<file path="config.mk">
export PLATFORM = asap7
export DESIGN_NAME = mux_rr_pick
export DESIGN_NICKNAME = d
export VERILOG_FILES = /design/src/rtl/mux_arb_pkg.sv /design/src/rtl/mux_rr_pick.sv
export SDC_FILE = /design/constraint.sdc
export NUM_CORES = 1
export LEC_CHECK = 0
export BUFFER_PORTS_ARGS = -buffer_cell BUFx2_ASAP7_75t_R
export CORE_AREA = 1 1 5.1 5.3
export CORNER = BC
export DETAILED_ROUTE_END_ITERATION = 8
export DIE_AREA = 0 0 6.1 6.3
export SYNTH_ARGS = -nofsm -noshare
export SYNTH_HDL_FRONTEND = slang
export SYNTH_SLANG_ARGS = --single-unit
</file>
<file path="constraint.sdc">
# times in ps, capacitances in fF
create_clock -name vclk -period 225
set_input_delay 22.5 -clock vclk [all_inputs]
set_output_delay 22.5 -clock vclk [all_outputs]
set_load 2 [all_outputs]
</file>
<file path="src/rtl/mux_arb_pkg.sv">
// mux_arb_pkg: shared sizes, FSM state type and one-hot helper for the round-robin mux arbiter
package mux_arb_pkg;
  localparam int N_REQ = 4;
  localparam int SEL_W = 2;
  localparam int CNT_W = 4;
  typedef enum logic {IDLE, GRANT} arb_state_t;
  function automatic logic [N_REQ-1:0] onehot(input logic [SEL_W-1:0] i);
    return N_REQ'(1) << i;
  endfunction
endpackage

</file>
<file path="src/rtl/mux_rr_pick.sv">
// mux_rr_pick: combinational round-robin search; req/excl (4b) and last (2b) in, found/idx out -- first unexcluded request cyclically from last+1
module mux_rr_pick
  import mux_arb_pkg::*;
(
  input  logic [N_REQ-1:0] req,
  input  logic [SEL_W-1:0] last,
  input  logic [N_REQ-1:0] excl,
  output logic             found,
  output logic [SEL_W-1:0] idx
);
  always_comb begin
    found = 1'b0;
    idx = '0;
    for (int k = N_REQ; k >= 1; k--)
      if (req[last + SEL_W'(k)] && !excl[last + SEL_W'(k)]) begin
        found = 1'b1;
        idx = last + SEL_W'(k);
      end
  end
endmodule

</file>
# == Word level (Yosys, flattened, before mapping) ==
# Index checks and enable logic that the tools add are counted.
# word_totals
regBits,0
in_bits,10
elab_cells,39
# classes
n_addsub,3
n_lt_le_gt_ge,4
muxes,24
reduce_logical,8
# ops
operator,n
$bmux 1 s2,8
$lt 2x3->1 const B,4
$mux 1,12
$mux 2,4
$add 2x2->2 const B,2
$logic_and 1x1->1,4
$logic_not 1->1,4
$add 2x1->2 const B,1

# == Longest topological paths before layout ==
# Gate-level depths: netlist (run 1).
# logic_depth
depth_word,8
mapped_depth,4
ltp_nobuf,4

# == Worst setup path after synthesis (run 1) ==
# No wires, ideal clock.
# synth_timing
kind,input to output
from,in req[2]
to,out idx[0]
arrival_ps,93.2
required_ps,202.5
setup_slack_ps,109.3
stages,4
cell_sequence,INVx2 > OR2x2 > AO32x1 > AO221x2
# synth_via
elab_chain_len,7
elab_cells_between_ends,16
# synth_rtl
item,line_no,source
"start, declared",mux_rr_pick.sv:5,"input logic [N_REQ-1:0] req,"
$bmux 1 s2,mux_rr_pick.sv:15,if (req[last + SEL_W'(k)] && !excl[last + SEL_W'(k)]) begin
$mux 1 (implied by the code),mux_rr_pick.sv:15,
$logic_and 1x1->1,mux_rr_pick.sv:15,
$mux 2 (3 in series),mux_rr_pick.sv:15,
$mux 2 *,mux_rr_pick.sv:15,
"end, declared",mux_rr_pick.sv:9,output logic [SEL_W-1:0] idx
# Every way passes the cells marked *; elsewhere a longest branch is shown, timed or not. The select of a mux whose other input is x is not followed.

# == Worst setup path after layout (run 1) ==
# Ends and elaborated chain as after synthesis.

==> results.md, run 1 <==
- Data required, critical path: 203 ps
- First DRT Iteration DRCs: 0
- CP peak stage delay: 25 ps
- Total congestion overflow: 0
- Most prevalent standard cell on the critical path: BUFx2
- Minimum clock period: 144 ps
- Xor and xnor area share after synthesis: 0
- Crit-path max FO: 4
- Max-Cap Viols: 0
- Setup TNS: 0 ps
- Seq. cell area: 0 um2
- Worst-Margin Slew: 19.3 ps
- Share of cells above drive strength 1: 0.500
- # IOs: 13
- Mean Syn Cell Area: 0.0881 um2
- Most frequent cells in the layout: BUFx2, INVx1, AND3x1
- Die Ht: 6.30 um
- Postcts setup bufs: 0
- Achievable Freq: 6950 MHz
- Vias per std cell: 3.85
- Largest family of logic cells by synthesized area: compound AO/OA/AOI/OAI gates
- Crit path arrival time: 121 ps
- First-pass GRT wire length: 99 um
- Part of the cycle the worst path needs: 0.639
- Slew Viols, Final: 0
- Largest net degree at the start of global routing: 5
- Adder-Cell Fraction of Synth Area: 0
- Status: complete, no violations
- Cells after Synth: 23
- Core ar.: 16.4 um2
- HP Class: in -> out
- Setup Crit Path Kind: in -> out
- Total leakage power: 1.79 nW
- Yosys warnings: 1
- Max Used Layer: M5
- Filler instances: 84
- Critical-path cell with the highest stage delay: AO221x2
- Crit start category: input port
- Post-layout util: 0.235
- DP Wirelength: 56.2 um
- Routed WL: 57 um
- Power Dens Cells: 4710 nW/um2
- Total GRT Usage: 0.0188
- Crit. End Element: output pin
- NumNets Final: 48
- Crit path cell chain: BUFx2, INVx2, OR2x2, AO32x1, AO221x2, BUFx2
- Seq_cells: 0
- RSZ-0062 raised after global routing: no
- Synth cell types: 13
- Final Setup Violations: 0
- Area Growth Syn to Fin: 89.9%
- Cts hold-fix bufs: 0
- Syn nets: 33
- WL/cell: 0.864 um
- # rows: 15
- CTS-repair resized insts: 0
- Beginning of the worst hold path: last[1]
- Worst Hold End: idx[1]
- Final ANT Viol Nets: 0
- Vias in the first global route: 274
- Compound-Gate Fraction of Synth Area: 0.453
- Simple-gate share of the synthesized area: 0.388
- Clkbuf count: 0
- Router iterations before antenna repair: 1
- Routed M2 length: 16 um
- Hold Violations, Final: 0
- M4 wire length: 5 um
- Final Wtd Congestion: 0.459
- Diodes inserted: 0
- Die area: 38.4 um2
- Commonest non-fill, non-tap cell in the layout: BUFx2
- Synth Cell Area: 2.03 um2
- Starting Density: 0.124
- Sequential share of the synthesized area: 0
- Die X: 6.10 um
- IO Port Bufs: 13
- Vias: 254
- Wire length on M3: 31 um
- Peak VDD IR: 0.000250 V
- DRC viols: 0
- Slew HR: 0.940
- Hold Path Cell Cnt: 3
-- per-stage QoR --
stage          hold slack (ps)  total power, mW  instance area, um2  setup slack (ps)  std cells
2_1_floorplan             55.6           0.0102                2.03               109         23
3_3_place_gp              81.9           0.0182                3.85              80.6         66
3_5_place_dp              82.2           0.0183                3.85              80.7         66
4_1_cts                   82.2           0.0184                3.85              80.4         66
5_1_grt                   83.3           0.0190                3.85              78.9         66
6_report                  82.0           0.0181                3.85              81.2         66
-- cell type report --
cell class,count,area (um2),share of cell area
well taps,30,0.875,0.227
repair buffers,13,0.948,0.246
multi-input cells,16,1.71,0.443
inverters,7,0.321,0.0833
-- cells by family after synthesis --
logic type	count (synthesis)
buffers and inverters	7
AOI/OAI and AO/OA	7
and+or+nand+nor	9
-- cell usage after synthesis --
cell      number  area share
OR3x1          2       0.086
AO32x1         2        0.12
NAND2x1        2       0.086
OA21x2         1       0.050
OR2x2          1       0.043
AND3x1         3        0.13
AO221x2        1       0.079
AO21x1         1       0.043
AO22x1         1       0.065
AOI221x1       1        0.10
AND2x2         1       0.043
INVx2          1       0.029
INVx1          6        0.13
-- critical path, delay by kind of cell --
| kind | cells | cell delay, ps |
|---|---|---|
| AOI/OAI and AO/OA | 2 | 48 |
| buffers and inverters | 3 | 31 |
| and+or+nand+nor | 1 | 19 |
-- metal layers --
layer,up-vias,GRT usage
M7,-,0
M4,7,0.00917
M1,109,-
M3,15,0.0464
M2,123,0.0285
M6,0,0
M5,0,0.00544
-- power breakdown --
group | switching [mW] | internal, mW
Sequential | 0 | 0
Clock | 0 | 0
Combinational | 0.00826 | 0.00988
Total | 0.00826 | 0.00988
-- worst max path at each step --
stage | to | slack [ps] | startpoint
global placement | idx[0] | 81 | req[2]
floorplan | idx[0] | 109 | req[2]
CTS | idx[0] | 80 | req[2]
finish | idx[0] | 81 | req[2]
global route | idx[0] | 79 | req[2]
detailed placement | idx[0] | 81 | req[2]
Power figures use the tool's default switching activity.
==> run 2, diff against run 1 <==
==> constraint.sdc (replaced) <==
# times in ps, capacitances in fF
create_clock -name vclk -period 135
set_input_delay 13.5 -clock vclk [all_inputs]
set_output_delay 13.5 -clock vclk [all_outputs]
set_load 2 [all_outputs]
==> run 2 against run 1 <==
- worst hold slack got worse by 18 ps
- combinational power up 67%
- routed wire length is 5.3% lower
- sequential cell count unchanged
- clock-buffer cell count did not move
- critical path type unchanged
==> results.md, run 2 (synthesized netlist as in run 1, its figures left out) <==
- Slew HR: 0.938 (-0.00162)
- Peak VDD IR: 0.000440 V (+76%)
- Achievable Freq: 7940 MHz
- Area Growth Syn to Fin: 89.9% (unchanged)
- Data required, critical path: 122 ps (-81 ps)
- Most prevalent standard cell on the critical path: BUFx2
- Crit path arrival time: 112 ps (-9 ps)
- Status: complete, no violations
- Critical-path cell with the highest stage delay: AO221x2
- Share of cells above drive strength 1: 0.500 (unchanged)
- Seq_cells: 0 (unchanged)
- Crit-path max FO: 4 (unchanged)
- Commonest non-fill, non-tap cell in the layout: BUFx2
- Crit path cell chain: BUFx2, INVx2, OR2x2, AO32x1, AO221x2, BUFx2
- Die area: 38.4 um2 (unchanged)
- WL/cell: 0.818 um (-5.3%)
- Setup Crit Path Kind: in -> out
- Final Setup Violations: 0 (unchanged)
- Vias per std cell: 3.77 (-2.0%)
- Clkbuf count: 0 (unchanged)
- Power Dens Cells: 7840 nW/um2 (+66%)
- NumNets Final: 48 (unchanged)
- Crit. End Element: output pin
- Postcts setup bufs: 0 (unchanged)
- Vias in the first global route: 237 (-14%)
- Cts hold-fix bufs: 0 (unchanged)
- Most frequent cells in the layout: BUFx2, INVx1, AND3x1
- RSZ-0062 raised after global routing: no
- Starting Density: 0.124 (unchanged)
- Final Wtd Congestion: 0.459 (+0.15%)
- Beginning of the worst hold path: last[1]
- Crit start category: input port
- First-pass GRT wire length: 91 um (-8.1%)
- Crit path from: req[2]
- Final ANT Viol Nets: 0 (unchanged)
- Router iterations before antenna repair: 2 (+1)
- Total GRT Usage: 0.0179 (-0.000961)
- Seq. cell area: 0 um2 (unchanged)
- Max-Cap Viols: 0 (unchanged)
- Worst-Margin Slew: 19.8 ps (+0.518 ps)
- Part of the cycle the worst path needs: 0.933
- Hold Violations, Final: 0 (unchanged)
- First DRT Iteration DRCs: 3 (+3)
- DRC viols: 0 (unchanged)
- Die X: 6.10 um (unchanged)
- CP peak stage delay: 25 ps (about the same)
- IO Port Bufs: 13 (unchanged)
- Vias: 249 (-2.0%)
- CTS-repair resized insts: 0 (unchanged)
- Diodes inserted: 0 (unchanged)
- HP Class: in -> out
- Total leakage power: 1.79 nW (unchanged)
- Total congestion overflow: 0 (unchanged)
- Setup TNS: 0 ps (unchanged)
- Core ar.: 16.4 um2 (unchanged)
- Power after layout: 0.0302 mW (+66%)
- # IOs: 13 (unchanged)
- Slew Viols, Final: 0 (unchanged)
- # rows: 15 (unchanged)
- Largest net degree at the start of global routing: 5 (unchanged)
- WP buf/inv: 3 (unchanged)
- Minimum clock period: 126 ps
- Routed WL: 54 um (-5.3%)
- CP top delay family: compound AO/OA/AOI/OAI gates
- Die Ht: 6.30 um (unchanged)
## run 2: final timing paths
check	endpoint	slack [ps]	cells after the start
setup / recovery	idx[0]	9	6
hold / removal	idx[1]	64	3
## run 2: stage by stage
stage	hold WS [ps]	instance area [um2]	std cells	setup WS, ps	util
2_1_floorplan	37.6	2.03	23	37.3	-
3_3_place_gp	64.3	3.85	66	9.05	0.235
3_5_place_dp	64.7	3.85	66	8.99	0.235
4_1_cts	64.7	3.85	66	8.74	0.235
5_1_grt	66.7	3.85	66	6.92	0.235
6_report	64.3	3.85	66	9.09	0.235
## run 2: final cells by class
class / instances / area (um2)
Fill cell: 88 / 12.6
Inverter: 7 / 0.321
Multi-Input combinational cell: 16 / 1.71
Tap cell: 30 / 0.875
Timing Repair Buffer: 13 / 0.948
## run 2: per-layer routing
| metal | global-route usage | wire length (um) | up-vias |
|---|---|---|---|
| M5 | 0.00544 | 3 | 0 |
| M3 | 0.0391 | 28 | 17 |
| M4 | 0.0115 | 7 | 7 |
| M6 | 0 | 0 | 0 |
| M1 | - | - | 109 |
| M2 | 0.0305 | 14 | 116 |
| M7 | 0 | 0 | - |
## run 2: power breakdown
group / switching, mW / leakage, nW / internal, mW
Combinational: 0.0137 / 1.79 / 0.0165
Clock: 0 / 0 / 0
Sequential: 0 / 0 / 0
Total: 0.0137 / 1.79 / 0.0165
==> run 3, diff against run 2 <==
--- a/config.mk
+++ b/config.mk
@@ -5,7 +5,7 @@
 export SDC_FILE = /design/constraint.sdc
 export NUM_CORES = 1
 export LEC_CHECK = 0
-export BUFFER_PORTS_ARGS = -buffer_cell BUFx2_ASAP7_75t_R
+export BUFFER_PORTS_ARGS = -buffer_cell BUFx3_ASAP7_75t_R
 export CORE_AREA = 1 1 5.1 5.3
 export CORNER = BC
 export DETAILED_ROUTE_END_ITERATION = 8
==> constraint.sdc (replaced) <==
# times in ps, capacitances in fF
create_clock -name vclk -period 122
set_input_delay 12.2 -clock vclk [all_inputs]
set_output_delay 12.2 -clock vclk [all_outputs]
set_load 2 [all_outputs]
==> run 3 against run 2 <==
- routed wire length is 5.6% higher
- final area grew 8.0%
- critical path depth unchanged
==> results.md, run 3 (synthesized netlist as in run 1, its figures left out) <==
- Largest net degree at the start of global routing: 5 (unchanged)
- NumNets Final: 49 (+2.1%)
- CP top delay family: compound AO/OA/AOI/OAI gates
- # IOs: 13 (unchanged)
- Achievable Freq: 8380 MHz
- Total GRT Usage: 0.0190 (+0.00115)
- M3 Use GR: 0.0423 (+0.00325)
- Total congestion overflow: 0 (unchanged)
- Most frequent cells in the layout: BUFx3, INVx1, AND3x1
- Die Ht: 6.30 um (unchanged)
- Hold slack final: 57.8 ps (-6.46 ps)
- Vias: 244 (-2.0%)
- Setup Crit Path Kind: in -> out
- DP Wirelength: 53.7 um
- Vias in the first global route: 282 (+19%)
- M2 Use GR: 0.0285 (-0.00203)
- Routed M2 length: 15 um (+7.1%)
- Status: complete, no violations
- Router iterations before antenna repair: 1 (-1)
- Commonest non-fill, non-tap cell in the layout: BUFx3
- DRC viols: 0 (unchanged)
- Die X: 6.10 um (unchanged)
- RSZ-0062 raised after global routing: no
- WP buf/inv: 3 (unchanged)
- Hold Path Cell Cnt: 3 (unchanged)
- Part of the cycle the worst path needs: 0.978
- Crit start category: input port
- WL/cell: 0.851 um (+4.0%)
- M4 Use GR: 0.0126 (+0.00115)
- Setup TNS: 0 ps (unchanged)
- Share of cells above drive strength 1: 0.568 (+0.0676)
- HP Class: in -> out
- Worst-Margin Slew: 19.7 ps (-0.0605 ps)
- Critical-path cell with the highest stage delay: AO221x2
- Final ANT Viol Nets: 0 (unchanged)
- Slew HR: 0.938 (about the same)
- Final Wtd Congestion: 0.458 (-0.26%)
- Slew Viols, Final: 0 (unchanged)
- Clkbuf count: 0 (unchanged)
- Cts hold-fix bufs: 0 (unchanged)
- First-pass GRT wire length: 100 um (+9.9%)
- Busiest grt layer: M3
- Max-Cap Viols: 0 (unchanged)
- Seq_cells: 0 (unchanged)
- Total leakage power: 2.21 nW (+24%)
- Hold Violations, Final: 0 (unchanged)
- Filler instances: 88 (unchanged)
- Peak VDD IR: 0.000589 V (+34%)
- Routed WL: 57 um (+5.6%)
- Die area: 38.4 um2 (unchanged)
- Placed Instances: 67 (+1.5%)
- Minimum clock period: 119 ps
- M4 wire length: 7 um (unchanged)
- Worst Hold End: idx[1]
- Core ar.: 16.4 um2 (unchanged)
- Crit path cell chain: BUFx3, INVx2, OR3x1, AO32x1, AO221x2, BUFx3
- Wire length on M3: 29 um (+3.6%)
- Beginning of the worst hold path: last[1]
- Final Setup Violations: 0 (unchanged)
- Area Growth Syn to Fin: 105%
- CP peak stage delay: 25 ps (about the same)
- Post-route insts no fill: 67 (+1.5%)
- IO Port Bufs: 13 (unchanged)
- Vias per std cell: 3.64 (-3.5%)
- Data required, critical path: 110 ps (-12 ps)
- Footprint of the multi-input gates: 1.72 um2 (+0.85%)
- Crit. End Element: output pin
- Starting Density: 0.124 (unchanged)
- Diodes inserted: 0 (unchanged)
- Seq. cell area: 0 um2 (unchanged)
- Crit-path max FO: 2 (-2)
- # rows: 15 (unchanged)
- Power Dens Cells: 9470 nW/um2 (+21%)
- First DRT Iteration DRCs: 0 (-3)
- Most prevalent standard cell on the critical path: BUFx3
- Postcts setup bufs: 0 (unchanged)
- Crit path arrival time: 107 ps (-5 ps)
[run 3: worst max path at each step]
stage / startpoint / end / slack [ps] / depth (start not counted)
after floorplan: req[2] / idx[0] / 27 / 4
after global routing: req[2] / idx[0] / 1 / 6
after global placement: req[2] / idx[0] / 3 / 6
final: req[2] / idx[0] / 3 / 6
after detailed placement: excl[3] / idx[0] / 3 / 6
after CTS: excl[3] / idx[0] / 2 / 6
[run 3: cell type report]
| cell class | count | area share |
|---|---|---|
| well taps | 30 | 0.211 |
| repair buffers | 14 | 0.295 |
| multi-input cells | 16 | 0.414 |
| inverters | 7 | 0.0807 |
[run 3: through the flow]
stage | power [mW] | cell area [um2] | utilization | setup WS, ps
6_report | 0.0393 | 4.16 | 0.253 | 2.72
5_1_grt | 0.0413 | 4.16 | 0.253 | 1.07
4_1_cts | 0.0390 | 4.13 | 0.252 | 2.34
3_5_place_dp | 0.0390 | 4.13 | 0.252 | 2.60
3_3_place_gp | 0.0388 | 4.13 | 0.252 | 2.85
2_1_floorplan | 0.0189 | 2.03 | - | 26.9
[run 3: timing repair]
| action | 4_1_cts | 5_1_grt |
|---|---|---|
| resized for setup | 0 | 2 |
| endpoints found under the setup margin | 0 | 2 |
| hold endpoints to repair | 0 | 0 |
[run 3: power breakdown]
group / internal, mW / switching (mW) / total [mW]
Sequential: 0 / 0 / 0
Combinational: 0.0234 / 0.0159 / 0.0393
Clock: 0 / 0 / 0
[run 3: worst min-delay path: cells and delay by family]
kind,cells,cell delay [ps]
compound gates,1,8
buf+inv,2,25
[run 3: metal layers]
metal  share of wire  vias to the layer above
M1                 -                      111
M4              0.12                        7
M5             0.070                        0
M3              0.51                       15
M6                 0                        0
M7                 0                        -
M2              0.26                      111
